===== src/rtl/spi_flash_responder.sv =====
// rtl/spi_flash_responder.sv - SPI mode-0 slave emulating a serial NOR flash (READ, READ STATUS, JEDEC ID)
// Define FAST_READ_EN to accept FAST READ (0x0B) with one dummy byte before data.
module spi_flash_responder #(
   parameter int          ADDR_W      = 24,
   parameter logic [23:0] JEDEC_ID    = 24'hEF4017,
   parameter int          SYNC_STAGES = 2
) (
   input  logic              clk,
   input  logic              rst,
   input  logic              spi_sck,
   input  logic              spi_cs_n,
   input  logic              spi_mosi,
   output logic              spi_miso,
   output logic              spi_miso_oe,
   output logic [ADDR_W-1:0] mem_addr,
   output logic              mem_rd,
   input  logic [7:0]        mem_data,
   output logic              busy,
   output logic              cmd_err
);

   localparam logic [3:0] S_IDLE    = 4'd0;
   localparam logic [3:0] S_CMD     = 4'd1;
   localparam logic [3:0] S_ADDR    = 4'd2;
   localparam logic [3:0] S_DATA    = 4'd3;
   localparam logic [3:0] S_STAT    = 4'd4;
   localparam logic [3:0] S_ID      = 4'd5;
   localparam logic [3:0] S_IGNORE  = 4'd6;
   localparam logic [3:0] S_WAIT_CS = 4'd7;
`ifdef FAST_READ_EN
   localparam logic [3:0] S_DUMMY   = 4'd8;
`endif

   logic [SYNC_STAGES-1:0] r_sck_sync;
   logic [SYNC_STAGES-1:0] r_cs_sync;
   logic [SYNC_STAGES-1:0] r_mosi_sync;
   logic                   r_sck_prev;
   logic                   r_cs_prev;
   logic [3:0]             r_state;
   logic [2:0]             r_bit_cnt;
   logic [6:0]             r_rx_sh;
   logic [7:0]             r_tx_sh;
   logic [1:0]             r_idx;
   logic [15:0]            r_addr_hi;
   logic                   r_load;
`ifdef FAST_READ_EN
   logic                   r_fast;
`endif

   logic                   w_sck_s;
   logic                   w_cs_s;
   logic                   w_mosi_s;
   logic                   w_rise;
   logic                   w_fall;
   logic                   w_cs_fall;
   logic                   w_byte_done;
   logic                   w_shifting;
   logic [7:0]             w_rx_byte;
   logic [23:0]            w_addr_full;

   // CS_N synchroniser resets as "selected" so a frame already running at reset release lands in WAIT_CS.
   always_ff @(posedge clk or negedge rst) begin
      if (!rst) begin
         r_sck_sync  <= '0;
         r_cs_sync   <= '0;
         r_mosi_sync <= '0;
         r_sck_prev  <= 1'b0;
         r_cs_prev   <= 1'b0;
      end else begin
         r_sck_sync  <= {r_sck_sync[SYNC_STAGES-2:0], spi_sck};
         r_cs_sync   <= {r_cs_sync[SYNC_STAGES-2:0], spi_cs_n};
         r_mosi_sync <= {r_mosi_sync[SYNC_STAGES-2:0], spi_mosi};
         r_sck_prev  <= w_sck_s;
         r_cs_prev   <= w_cs_s;
      end
   end

   assign w_sck_s     = r_sck_sync[SYNC_STAGES-1];
   assign w_cs_s      = r_cs_sync[SYNC_STAGES-1];
   assign w_mosi_s    = r_mosi_sync[SYNC_STAGES-1];
   assign w_rise      = w_sck_s & ~r_sck_prev;
   assign w_fall      = ~w_sck_s & r_sck_prev;
   assign w_cs_fall   = ~w_cs_s & r_cs_prev;
   assign w_rx_byte   = {r_rx_sh, w_mosi_s};
   assign w_byte_done = w_rise && (r_bit_cnt == 3'd7);
   assign w_addr_full = {r_addr_hi, w_rx_byte};
   assign w_shifting  = (r_state == S_DATA) || (r_state == S_STAT) || (r_state == S_ID);
   assign busy        = (r_state != S_IDLE) && (r_state != S_WAIT_CS);

   always_ff @(posedge clk or negedge rst) begin
      if (!rst) begin
         r_state     <= S_IDLE;
         r_bit_cnt   <= 3'd0;
         r_rx_sh     <= 7'd0;
         r_tx_sh     <= 8'h00;
         r_idx       <= 2'd0;
         r_addr_hi   <= 16'h0000;
         r_load      <= 1'b0;
`ifdef FAST_READ_EN
         r_fast      <= 1'b0;
`endif
         spi_miso    <= 1'b0;
         spi_miso_oe <= 1'b0;
         mem_addr    <= '0;
         mem_rd      <= 1'b0;
         cmd_err     <= 1'b0;
      end else begin
         mem_rd  <= 1'b0;
         cmd_err <= 1'b0;
         r_load  <= mem_rd;
         // Read data lands one clk after the strobe; capture it and post-increment.
         if (r_load) begin
            r_tx_sh  <= mem_data;
            mem_addr <= mem_addr + ADDR_W'(1);
         end
         if (w_cs_s) begin
            r_state     <= S_IDLE;
            spi_miso_oe <= 1'b0;
            r_bit_cnt   <= 3'd0;
         end else begin
            if (w_cs_fall) begin
               r_bit_cnt <= 3'd0;
            end else if (w_rise) begin
               r_bit_cnt <= r_bit_cnt + 3'd1;
               r_rx_sh   <= w_rx_byte[6:0];
            end
            if (w_fall && w_shifting) begin
               spi_miso    <= r_tx_sh[7];
               r_tx_sh     <= {r_tx_sh[6:0], 1'b0};
               spi_miso_oe <= 1'b1;
            end
            case (r_state)
               S_IDLE: r_state <= w_cs_fall ? S_CMD : S_WAIT_CS;
               S_CMD: begin
                  if (w_byte_done) begin
                     r_idx <= 2'd0;
                     case (w_rx_byte)
                        8'h03: begin
                           r_state <= S_ADDR;
`ifdef FAST_READ_EN
                           r_fast  <= 1'b0;
`endif
                        end
`ifdef FAST_READ_EN
                        8'h0B: begin
                           r_state <= S_ADDR;
                           r_fast  <= 1'b1;
                        end
`endif
                        8'h05: begin
                           r_state <= S_STAT;
                           r_tx_sh <= 8'h00;
                        end
                        8'h9F: begin
                           r_state <= S_ID;
                           r_tx_sh <= JEDEC_ID[23:16];
                           r_idx   <= 2'd1;
                        end
                        default: begin
                           r_state <= S_IGNORE;
                           cmd_err <= 1'b1;
                        end
                     endcase
                  end
               end
               S_ADDR: begin
                  if (w_byte_done) begin
                     r_addr_hi <= {r_addr_hi[7:0], w_rx_byte};
                     if (r_idx == 2'd2) begin
                        mem_addr <= ADDR_W'(w_addr_full);
`ifdef FAST_READ_EN
                        if (r_fast) begin
                           r_state <= S_DUMMY;
                        end else begin
                           mem_rd  <= 1'b1;
                           r_state <= S_DATA;
                        end
`else
                        mem_rd  <= 1'b1;
                        r_state <= S_DATA;
`endif
                     end else begin
                        r_idx <= r_idx + 2'd1;
                     end
                  end
               end
`ifdef FAST_READ_EN
               S_DUMMY: begin
                  if (w_byte_done) begin
                     mem_rd  <= 1'b1;
                     r_state <= S_DATA;
                  end
               end
`endif
               S_DATA: begin
                  if (w_byte_done) begin
                     mem_rd <= 1'b1;
                  end
               end
               S_STAT: begin
                  if (w_byte_done) begin
                     r_tx_sh <= 8'h00;
                  end
               end
               S_ID: begin
                  if (w_byte_done) begin
                     case (r_idx)
                        2'd1:    r_tx_sh <= JEDEC_ID[15:8];
                        2'd2:    r_tx_sh <= JEDEC_ID[7:0];
                        default: r_tx_sh <= 8'h00;
                     endcase
                     if (r_idx != 2'd3) begin
                        r_idx <= r_idx + 2'd1;
                     end
                  end
               end
               S_IGNORE:  r_state <= S_IGNORE;
               S_WAIT_CS: r_state <= S_WAIT_CS;
               default:   r_state <= S_IDLE;
            endcase
         end
      end
   end

endmodule


===== config.mk =====
export PLATFORM = asap7
export DESIGN_NAME = spi_flash_responder
export DESIGN_NICKNAME = d
export VERILOG_FILES = /design/src/rtl/spi_flash_responder.sv
export SDC_FILE = /design/constraint.sdc
export NUM_CORES = 1
export LEC_CHECK = 0
export ABC_AREA = 1
export BUFFER_PORTS_ARGS = -buffer_cell BUFx2_ASAP7_75t_R
export CAP_MARGIN = 20
export CORE_ASPECT_RATIO = 1.25
export CORE_MARGIN = 1.5
export CORE_UTILIZATION = 45
export CORNER = BC
export DETAILED_ROUTE_END_ITERATION = 10
export PLACE_DENSITY_LB_ADDON = 0.2
export SLEW_MARGIN = 40
export SYNTH_ARGS = -nofsm -noshare
export SYNTH_HDL_FRONTEND = slang
export SYNTH_SLANG_ARGS = --single-unit

===== constraint.sdc =====
# times in ps, capacitances in fF
create_clock -name clk -period 180 [get_ports clk]
set_input_delay 0 -clock clk [delete_from_list [all_inputs] [get_ports clk]]
set_output_delay 0 -clock clk [all_outputs]
set_load 1 [all_outputs]

=== Word level (Yosys, flattened, before mapping) ===
Index checks and enable logic that the tools add are counted.

* Word-level logic and storage cells: 110
* Input bits: 13
* Register bits: 77

* Reductions and logical operators: 17
* Add/subtract/negate cells: 3
* Muxes and demuxes: 42
* Equal/unequal tests: 24
* Bitwise logic cells: 7

{| class="wikitable"
|+ Operator list
! operator !! number
|-
| 24-bit two-way mux || 5
|-
| 8-bit two-way mux || 6
|-
| 24-bit by 1-bit adder with 24-bit output (second input constant) || 1
|-
| 4-bit one-hot mux with 6 select lines || 1
|-
| 8-bit one-hot mux with 3 select lines || 1
|-
| 4-bit by 3-bit == test with 1-bit output (second input constant) || 4
|-
| 4-bit two-way mux || 4
|-
| 8-bit one-hot mux with 2 select lines || 1
|-
| 7-bit one-hot mux with 2 select lines || 1
|-
| 3-bit two-way mux || 4
|-
| 1-bit two-way mux || 11
|-
| 2-bit two-way mux || 5
|-
| 2-bit inequality test (second input constant) || 5
|-
| 3-bit inequality test (second input constant) || 3
|-
| 3-bit one-hot mux with 3 select lines || 1
|-
| 4-bit by 2-bit == test with 1-bit output (second input constant) || 2
|-
| 8-bit by 2-bit == test with 1-bit output (second input constant) || 1
|-
| 8-bit by 3-bit == test with 1-bit output (second input constant) || 1
|-
| 8-bit == test (second input constant) || 1
|-
| 7-bit AND reduction || 1
|-
| 2-bit one-hot mux with 3 select lines || 1
|-
| 3-bit AND reduction || 2
|-
| 3-bit nonzero test || 2
|-
| 3-bit OR reduction || 2
|-
| 18 further kinds || 27
|}

=== Longest topological paths before layout ===
Gate-level depths: netlist of run 1.

* Depth after elaboration: 9
* Gate-level depth with buffers: 10
* Depth with buffers taken out: 9

=== Worst setup path after synthesis of run 1 ===
No wires, ideal clock.

* Path type: reg2reg
* From: reg r_idx[1]
* To: reg mem_addr[15]
* Data arrival time: 184.2 ps
* Period minus slack after synthesis: 198.9 ps
* Stages on the path, launching flop included: 10
* Slack: -18.9 ps
* Cells stage by stage: DFFASRHQNx1 -> INVx2 -> NAND2x2 -> INVx1 -> AND3x1 -> AND2x4 -> INVx8 -> BUFx12f -> NOR2x2 -> AO21x2

* Longest elaborated chain between the ends: 5

{| class="wikitable"
|+ Ends and longest elaborated chain
! item !! RTL line !! source
|-
| start: declaration || 43 || <nowiki>logic [1:0] r_idx;</nowiki>
|-
| start signal: assignment || 183 || <nowiki>r_idx <= r_idx + 2'd1;</nowiki>
|-
| start signal: assignment || 213 || <nowiki>r_idx <= r_idx + 2'd1;</nowiki>
|-
| 2-bit == test || 169 || <nowiki>if (r_idx == 2'd2) begin</nowiki>
|-
| 24-bit two-way mux || 169 ||
|-
| 24-bit two-way mux || 167 || <nowiki>if (w_byte_done) begin</nowiki>
|-
| 24-bit two-way mux || 132 || <nowiki>case (r_state)</nowiki>
|-
| 24-bit two-way mux || 116 || <nowiki>if (w_cs_s) begin</nowiki>
|-
| end signal: assignment || 114 || <nowiki>mem_addr <= mem_addr + ADDR_W'(1);</nowiki>
|-
| end signal: assignment || 170 || <nowiki>mem_addr <= ADDR_W'(w_addr_full);</nowiki>
|-
| end: declaration || 15 || <nowiki>output logic [ADDR_W-1:0] mem_addr,</nowiki>
|}

Every way passes these cells.
A chain may end at the register's enable or synchronous reset.

=== Worst setup path in the final report of run 1 ===
* From: reg r_bit_cnt[1]
* To: reg r_addr_hi[8]

* Longest elaborated chain between the ends: 3

{| class="wikitable"
|+ Ends and longest elaborated chain
! item !! RTL line !! source
|-
| start: declaration || 40 || <nowiki>logic [2:0] r_bit_cnt;</nowiki>
|-
| start signal: assignment || 124 || <nowiki>r_bit_cnt <= r_bit_cnt + 3'd1;</nowiki>
|-
| 3-bit == test || 85 || <nowiki>assign w_byte_done = w_rise && (r_bit_cnt == 3'd7);</nowiki>
|-
| 1-bit logical AND || 85 ||
|-
| 3-bit AND reduction (no line) || n/a ||
|-
| end signal: assignment || 168 || <nowiki>r_addr_hi <= {r_addr_hi[7:0], w_rx_byte};</nowiki>
|-
| end: declaration || 44 || <nowiki>logic [15:0] r_addr_hi;</nowiki>
|}

Every way passes these cells.

==> results.tsv, run 1 <==
stage	metric	value	unit
final_layout	final_area	90.73	sq um
placed_design	dpl.cell_count	770	
grt	grt_max_degree	38	
final_layout	final_cells	844	
pwr	p_total	1.836	mW
synthesis	yosysSeqAreaShare	42.71	%
worst_setup_path	path_class	reg2reg	
timing	clock_skew	3.904	ps
run_status	violations	setup timing	
clock_tree	cts.sinks	76	
floorplanning	initial_core_util	45.81	%
timing	hold_viol_final	0	
grt	grt_use_total	7.128	%
floorplanning	ioPinCount	42	
floorplanning	die_area	232.8	sq um
worst_setup_path	crit_arrival	224	ps
floorplanning	rows	50	
floorplanning	coreArea	147.3	sq um
timing	worst_pin_slew	68.07	ps
placed_design	place.detailed.hpwl	1032	microns
final_layout	drive_above_1_share	36.42	%
worst_setup_path	crit_fanout	5	
final_layout	num_antenna_cells	0	
worst_setup_path	end_kind	flop	
timing	finalSetupViolations	47	
flow_run	maxCapViolCount	0	
drt	drt.antenna.violating_nets	0	
floorplanning	die_y	16.69	microns
timing	slew_viol_final	0	
drt	drt_pass1_iterations	3	
synthesis	synth_cell_types	33	
drt	wl_per_cell	1.570	microns
drt	drcViolationCount	0	
run_status	status	finished with violations	
timing	grt_setup_unrepaired	yes	
clock_tree	cts_tree	built	
final_layout	layout_commonest_cell	BUFx2	
clock_tree	htreeDepth	3	
placed_design	port_buffers	41	
placed_design	gp_congestion	0.5389	
final_layout	nets	752	
grt	grt_pass1_vias	4799	
synthesis	syn_area_per_cell	0.1344	sq um
timing	min_period_over_period	104.0	%
placed_design	dp_slack	-6.863	ps
synthesis	ys_ff_latch	76	
worst_setup_path	critPathLaunchType	flop	
final_layout	layout_common_cells	BUFx2 (78), NOR2x1 (77), DFFASRHQNx1 (76), TIEHIx1 (76), INVx1 (70)	
floorplanning	die_x	13.95	microns
synthesis	synthFlopType	DFFASRHQNx1	
synthesis	synthCells	502	
synthesis	synth.cell_area	67.46	sq um
placed_design	dpl_cell_area	82.19	sq um
clock_tree	clockBufferDepth	2	
clock_tree	cts_root_buffer	BUFx4	
drt	num_vias	4819	
timing	timing.slew.headroom	78.73	%
drt	wl	1325	microns
final_layout	syn2layout_area_growth	34.49	%
grt	grt_pass1_wl	2187	microns
clock_tree	clkLatencyLatePin	48	ps
timing	layout_setup_ws	-7.184	ps
pwr	leakage	52.80	nW
worst_setup_path	worstPathRequired	216	ps
clock_tree	path_clk_slew	19	ps
synthesis	ys_async_sr_fraction	100.0	%
min_path	hold_path.class	in2reg	
clock_tree	numCtsBuffers	9	
pwr	p_per_area	20240	nW/um^2
worst_setup_path	slowest_delay	51	ps
worst_setup_path	slowest_stage	DFFASRHQNx1	
grt	grt_overflow	0	
synthesis	synth_warnings	1	
timing	fmaxAchievable	5342	MHz
pwr	ir_drop	6.777	mV
drt	viasPerCell	5.710	
drt	drt_iter0_drc	79	
worst_setup_path	crit_chain	NOR2x2 > AND2x4 > NAND2x2 > NOR2x2 > NAND2x2 > BUFx2 > AO21x1	
timing	fin_crit	187.2	ps
## cell families after synthesis
family / count (synthesis) / synth area share (%)
buffers and inverters: 96 / 7.932
DFF: 76 / 42.71
AOI/OAI and AO/OA: 112 / 17.14
other: 1 / 0.06484
xor gates and xnor gates: 12 / 2.853
and+or+nand+nor: 205 / 29.31
## layout make-up
cell class,count,area [sq um]
clock buffers,12,1.618
multi-input cells,329,35.28
flip-flops and latches,76,28.81
tie cells,76,3.324
inverters,81,3.893
well taps,100,2.916
clock inverters,4,0.3353
repair buffers,166,14.55
fillers,802,56.53
## sequential cells by signal, indices dropped and copies added (netlist names), 2 cells and up
register / count
mem_addr: 24
r_sck_sync: 2
r_cs_sync: 2
r_idx: 2
r_rx_sh: 7
r_addr_hi: 16
r_bit_cnt: 3
r_tx_sh: 8
r_state: 3
r_mosi_sync: 2
## cells in the mapped netlist, types with 8 or more instances
| cell type | number | share of area (%) |
|---|---|---|
| AND2x2 | 13 | 1.7 |
| NOR2x1 | 84 | 11 |
| AND3x1 | 17 | 2.2 |
| XOR2x2 | 12 | 2.9 |
| OA21x2 | 9 | 1.4 |
| NAND3x1 | 8 | 1.9 |
| INVx1 | 72 | 4.7 |
| AOI21x1 | 19 | 3.3 |
| AO21x1 | 48 | 6.2 |
| DFFASRHQNx1 | 76 | 43 |
| OAI21x1 | 32 | 5.5 |
| NAND2x1 | 58 | 7.5 |
## power breakdown
group	leakage (nW)	internal, mW	total (mW)	switching [mW]
logic	43.2	0.397	0.798	0.401
clock network	1.61	0.244	0.479	0.234
registers	7.94	0.504	0.560	0.0562
## layer usage
layer | vias up | GRT usage [%] | wire (microns)
M1 | 1961 | - | -
M2 | 2679 | 13.94 | 476
M3 | 145 | 16.73 | 758
M4 | 34 | 1.452 | 58
M5 | 0 | 1.999 | 31
M6 | 0 | 0 | 0
M7 | - | 0 | 0
## stage by stage
step	hold WS (ps)	util (%)	TNS, ps
after CTS	1.484	60.46	-94.72
final	1.689	61.61	-186.8
after global placement	1.101	55.81	-6.670
after detailed placement	1.143	55.81	-50.04
after floorplan	-16.90	-	-280.6
after global routing	1.159	61.61	-461.3
## final timing paths
check,start,end,slack [ps],cells after the start
worst max-delay path,r_bit_cnt[1]$_DFFE_PN0P_,r_addr_hi[8]$_DFFE_PN0P_,-7,7
worst min-delay path,mem_data[6],r_tx_sh[6]$_DFF_PN0_,2,6
worst max register to register,r_bit_cnt[1]$_DFFE_PN0P_,r_addr_hi[8]$_DFFE_PN0P_,-7,7
worst min register to register,r_sck_sync[0]$_DFF_PN0_,r_sck_sync[1]$_DFF_PN0_,31,1
max in group asynchronous,rst,r_mosi_sync[0]$_DFF_PN0_,151,5
min in group asynchronous,rst,mem_rd$_DFF_PN0_,2,5
## worst max-delay path: cells and delay by family, from the launching register on
kind                   cells  cell delay [ps]
AOI/OAI and AO/OA          1               15
buffers and inverters      1               22
and+or+nand+nor            5               83
DFF                        1               51
## timing repair
| item | 4_1_cts | 5_1_grt |
|---|---|---|
| hold buffers | 36 | 1 |
| setup endpoints to repair | 54 | 53 |
| setup buffers | 12 | 8 |
| pin swaps | 18 | 15 |
| gates cloned | 0 | 1 |
| resized for setup | 28 | 12 |
| endpoints found under the hold margin | 38 | 1 |
Note: power is estimated with default switching activity, not from simulation.
==> run 2, diff against run 1 <==
--- a/config.mk
+++ b/config.mk
@@ -14,6 +14,7 @@
 export CORNER = BC
 export DETAILED_ROUTE_END_ITERATION = 10
 export PLACE_DENSITY_LB_ADDON = 0.2
+export REMOVE_ABC_BUFFERS = 1
 export SLEW_MARGIN = 40
 export SYNTH_ARGS = -nofsm -noshare
 export SYNTH_HDL_FRONTEND = slang
==> constraint.sdc (replaced) <==
# times in ps, capacitances in fF
create_clock -name clk -period 160 [get_ports clk]
set_input_delay 0 -clock clk [delete_from_list [all_inputs] [get_ports clk]]
set_output_delay 0 -clock clk [all_outputs]
set_load 1 [all_outputs]
==> run 2 against run 1 <==
  * The run still ends with setup timing unresolved
  * Critical path type unchanged
  * Final area increased by 4.9%
  * Clock skew shrank 0.77 ps
  * Power grew 21%
  * Non-clock buffer count rose by 36
  * Critical path depth stayed put
  * Fmax shrank 0.30%
==> results.tsv, run 2 (synthesis gave the netlist of run 1 again) <==
stage	metric	value	unit	change
timing	worst_pin_slew	127.3	ps	was 68.07 ps
timing	grt_setup_unrepaired	yes		unchanged
grt	grt_pass1_vias	4944		was 4799
drt	wl	1393	microns	was 1325 microns
clock_tree	numCtsBuffers	9		unchanged
timing	fmaxAchievable	5327	MHz	was 5342 MHz
final_layout	num_antenna_cells	0		unchanged
worst_setup_path	worstPathRequired	194	ps	was 216 ps
worst_setup_path	timing.rr.start	r_state[2]$_DFFE_PN0P_		was r_bit_cnt[1]$_DFFE_PN0P_
drt	wl_per_cell	1.581	microns	was 1.570 microns
min_path	hold_path.class	in2reg		unchanged
worst_setup_path	crit_arrival	221	ps	was 224 ps
placed_design	port_buffers	41		unchanged
timing	hold-worst-slack	1.952	ps	was 1.689 ps
floorplanning	die_y	16.69	microns	unchanged
pwr	leakage	58.09	nW	was 52.80 nW
timing	finalSetupViolations	58		was 47
final_layout	fillCellCount	777		was 802
worst_setup_path	crit_fanout	8		was 5
floorplanning	rows	50		unchanged
grt	grt_pass1_wl	2287	microns	was 2187 microns
final_layout	layout_commonest_cell	BUFx3		was BUFx2
floorplanning	coreArea	147.3	sq um	unchanged
timing	min_period_over_period	117.3	%	was 104.0%
clock_tree	htreeDepth	3		unchanged
clock_tree	cts_tree	built		unchanged
min_path	min_delay_path_depth	6		unchanged
pwr	p_total	2.226	mW	was 1.836 mW
final_layout	drive_above_1_share	40.97	%	was 36.42%
worst_setup_path	path_class	reg2reg		unchanged
final_layout	largest-register	mem_addr		unchanged
timing	hold_viol_final	0		unchanged
min_path	hold_path_end	r_tx_sh[6]$_DFF_PN0_		unchanged
flow_run	maxCapViolCount	0		unchanged
final_layout	largest_reg_flops	24		unchanged
timing	clock_skew	3.129	ps	was 3.904 ps
clock_tree	path_clk_slew	19	ps	about the same
grt	grt_max_degree	54		was 38
run_status	status	finished with violations		unchanged
clock_tree	cts.sinks	76		unchanged
final_layout	layout_common_cells	BUFx3 (100), BUFx2 (77), DFFASRHQNx1 (76), TIEHIx1 (76), INVx1 (70)		was BUFx2 (78), NOR2x1 (77), DFFASRHQNx1 (76), TIEHIx1 (76), INVx1 (70)
placed_design	dp_slack	-26.39	ps	was -6.863 ps
final_layout	nets	789		was 752
worst_setup_path	end_kind	flop		unchanged
worst_setup_path	r2r_end	mem_addr[19]$_DFF_PN0_		was r_addr_hi[8]$_DFFE_PN0P_
worst_setup_path	critPathLaunchType	flop		unchanged
timing	slew_viol_final	0		unchanged
drt	drcViolationCount	0		unchanged
placed_design	place.detailed.hpwl	1052	microns	was 1032 microns
pwr	p_per_area	23390	nW/um^2	was 20240 nW/um^2
floorplanning	initial_core_util	45.81	%	unchanged
worst_setup_path	r2r_slack	-28	ps	was -7 ps
final_layout	reg_top3	mem_addr x24, r_addr_hi x16, r_tx_sh x8		unchanged
grt	grt_overflow	0		unchanged
clock_tree	cts_root_buffer	BUFx4		unchanged
drt	drt_iter0_drc	105		was 79
grt	grt_use_total	7.415	%	was 7.128%
worst_setup_path	r2r_cells	7		unchanged
floorplanning	die_x	13.95	microns	unchanged
floorplanning	ioPinCount	42		unchanged
timing	timing.slew.headroom	60.22	%	was 78.73%
drt	viasPerCell	5.757		was 5.710
run_status	violations	setup timing		unchanged
clock_tree	clockBufferDepth	2		unchanged
min_path	worstHoldStart	mem_data[6]		unchanged
drt	drt.antenna.violating_nets	0		unchanged
clock_tree	clkLatencyLatePin	47	ps	was 48 ps
timing	fin_crit	187.7	ps	was 187.2 ps
pwr	ir_drop	9.031	mV	was 6.777 mV
drt	drt_pass1_iterations	4		was 3
placed_design	gp_congestion	0.5337		was 0.5389
floorplanning	die_area	232.8	sq um	unchanged
timing	layout_setup_ws	-27.74	ps	was -7.184 ps
final_layout	syn2layout_area_growth	41.08	%	was 34.49%
timing	setup_tns	-1231	ps	was -186.8 ps
drt	num_vias	5072		was 4819
-- run 2: changes by cell type in the layout (fill, tap and decap cells not counted), moves of 2 or more --
cell	change
NAND2x2	+2
NAND3x1	+2
INVx3	-2
NOR2x1	-13
BUFx6f	+5
NOR2x2	+13
NAND3x2	-2
NAND2x1	-2
BUFx3	+33
-- run 2: how the worst max path moves through the flow --
stage / from / to / cells after the start
after floorplan: r_cs_sync[1]$_DFF_PN0_ / mem_addr[18]$_DFF_PN0_ / 5
after global placement: r_bit_cnt[1]$_DFFE_PN0P_ / mem_addr[11]$_DFF_PN0_ / 8
after detailed placement: r_state[2]$_DFFE_PN0P_ / r_tx_sh[6]$_DFF_PN0_ / 8
after CTS: r_state[1]$_DFFE_PN0P_ / busy / 7
after global routing: r_state[1]$_DFFE_PN0P_ / busy / 7
final: r_state[2]$_DFFE_PN0P_ / mem_addr[19]$_DFF_PN0_ / 7
-- run 2: layout make-up --
cell class                 count  area (sq um)  area share, %
timing repair inverter         1       0.08748        0.09191
sequential                    76         28.81          30.27
multi-input combinational    329         35.78          37.59
timing repair buffer         202         18.17          19.09
tie                           76         3.324          3.493
inverter                      81         3.907          4.105
tap                          100         2.916          3.064
clock inverter                 1       0.08748        0.09191
clock buffer                  15         2.100          2.206
-- run 2: timing repair --
action / 4_1_cts / 5_1_grt
endpoints found under the hold margin: 87 / 2
setup buffers: 13 / 7
cloned: 2 / 2
pin swaps: 18 / 24
setup endpoints to repair: 57 / 58
hold buffers: 35 / 1
gates resized for setup: 35 / 41
-- run 2: critical path, cell delays in order, from the launching register on --
cell and delay, ps:
DFFASRHQNx1 56, INVx2 17, NOR2x1 13, AND3x1 23, AND2x4 23, BUFx12f 19, NAND2x1 8, NAND2x1 8
-- run 2: where the power goes --
| part | switching (mW) | internal, mW | total, mW |
|---|---|---|---|
| registers | 0.0569 | 0.568 | 0.625 |
| logic | 0.493 | 0.514 | 1.01 |
| clock network | 0.253 | 0.341 | 0.594 |
-- run 2: layer usage --
metal | routed length (microns) | vias to the layer above | track usage [%]
M4 | 79 | 34 | 1.317
M3 | 808 | 196 | 17.51
M6 | 0 | 0 | 0
M2 | 478 | 2805 | 14.73
M7 | 0 | - | 0
M5 | 26 | 0 | 1.879
M1 | - | 2037 | -
-- run 2: through the flow --
step / area (sq um) / std cells / util (%)
3_5_place_dp: 84.78 / 806 / 57.57
4_1_cts: 92.26 / 871 / 62.65
5_1_grt: 95.18 / 881 / 64.63
2_1_floorplan: 69.23 / 562 / -
6_report: 95.18 / 881 / 64.63
3_3_place_gp: 84.78 / 806 / 57.57
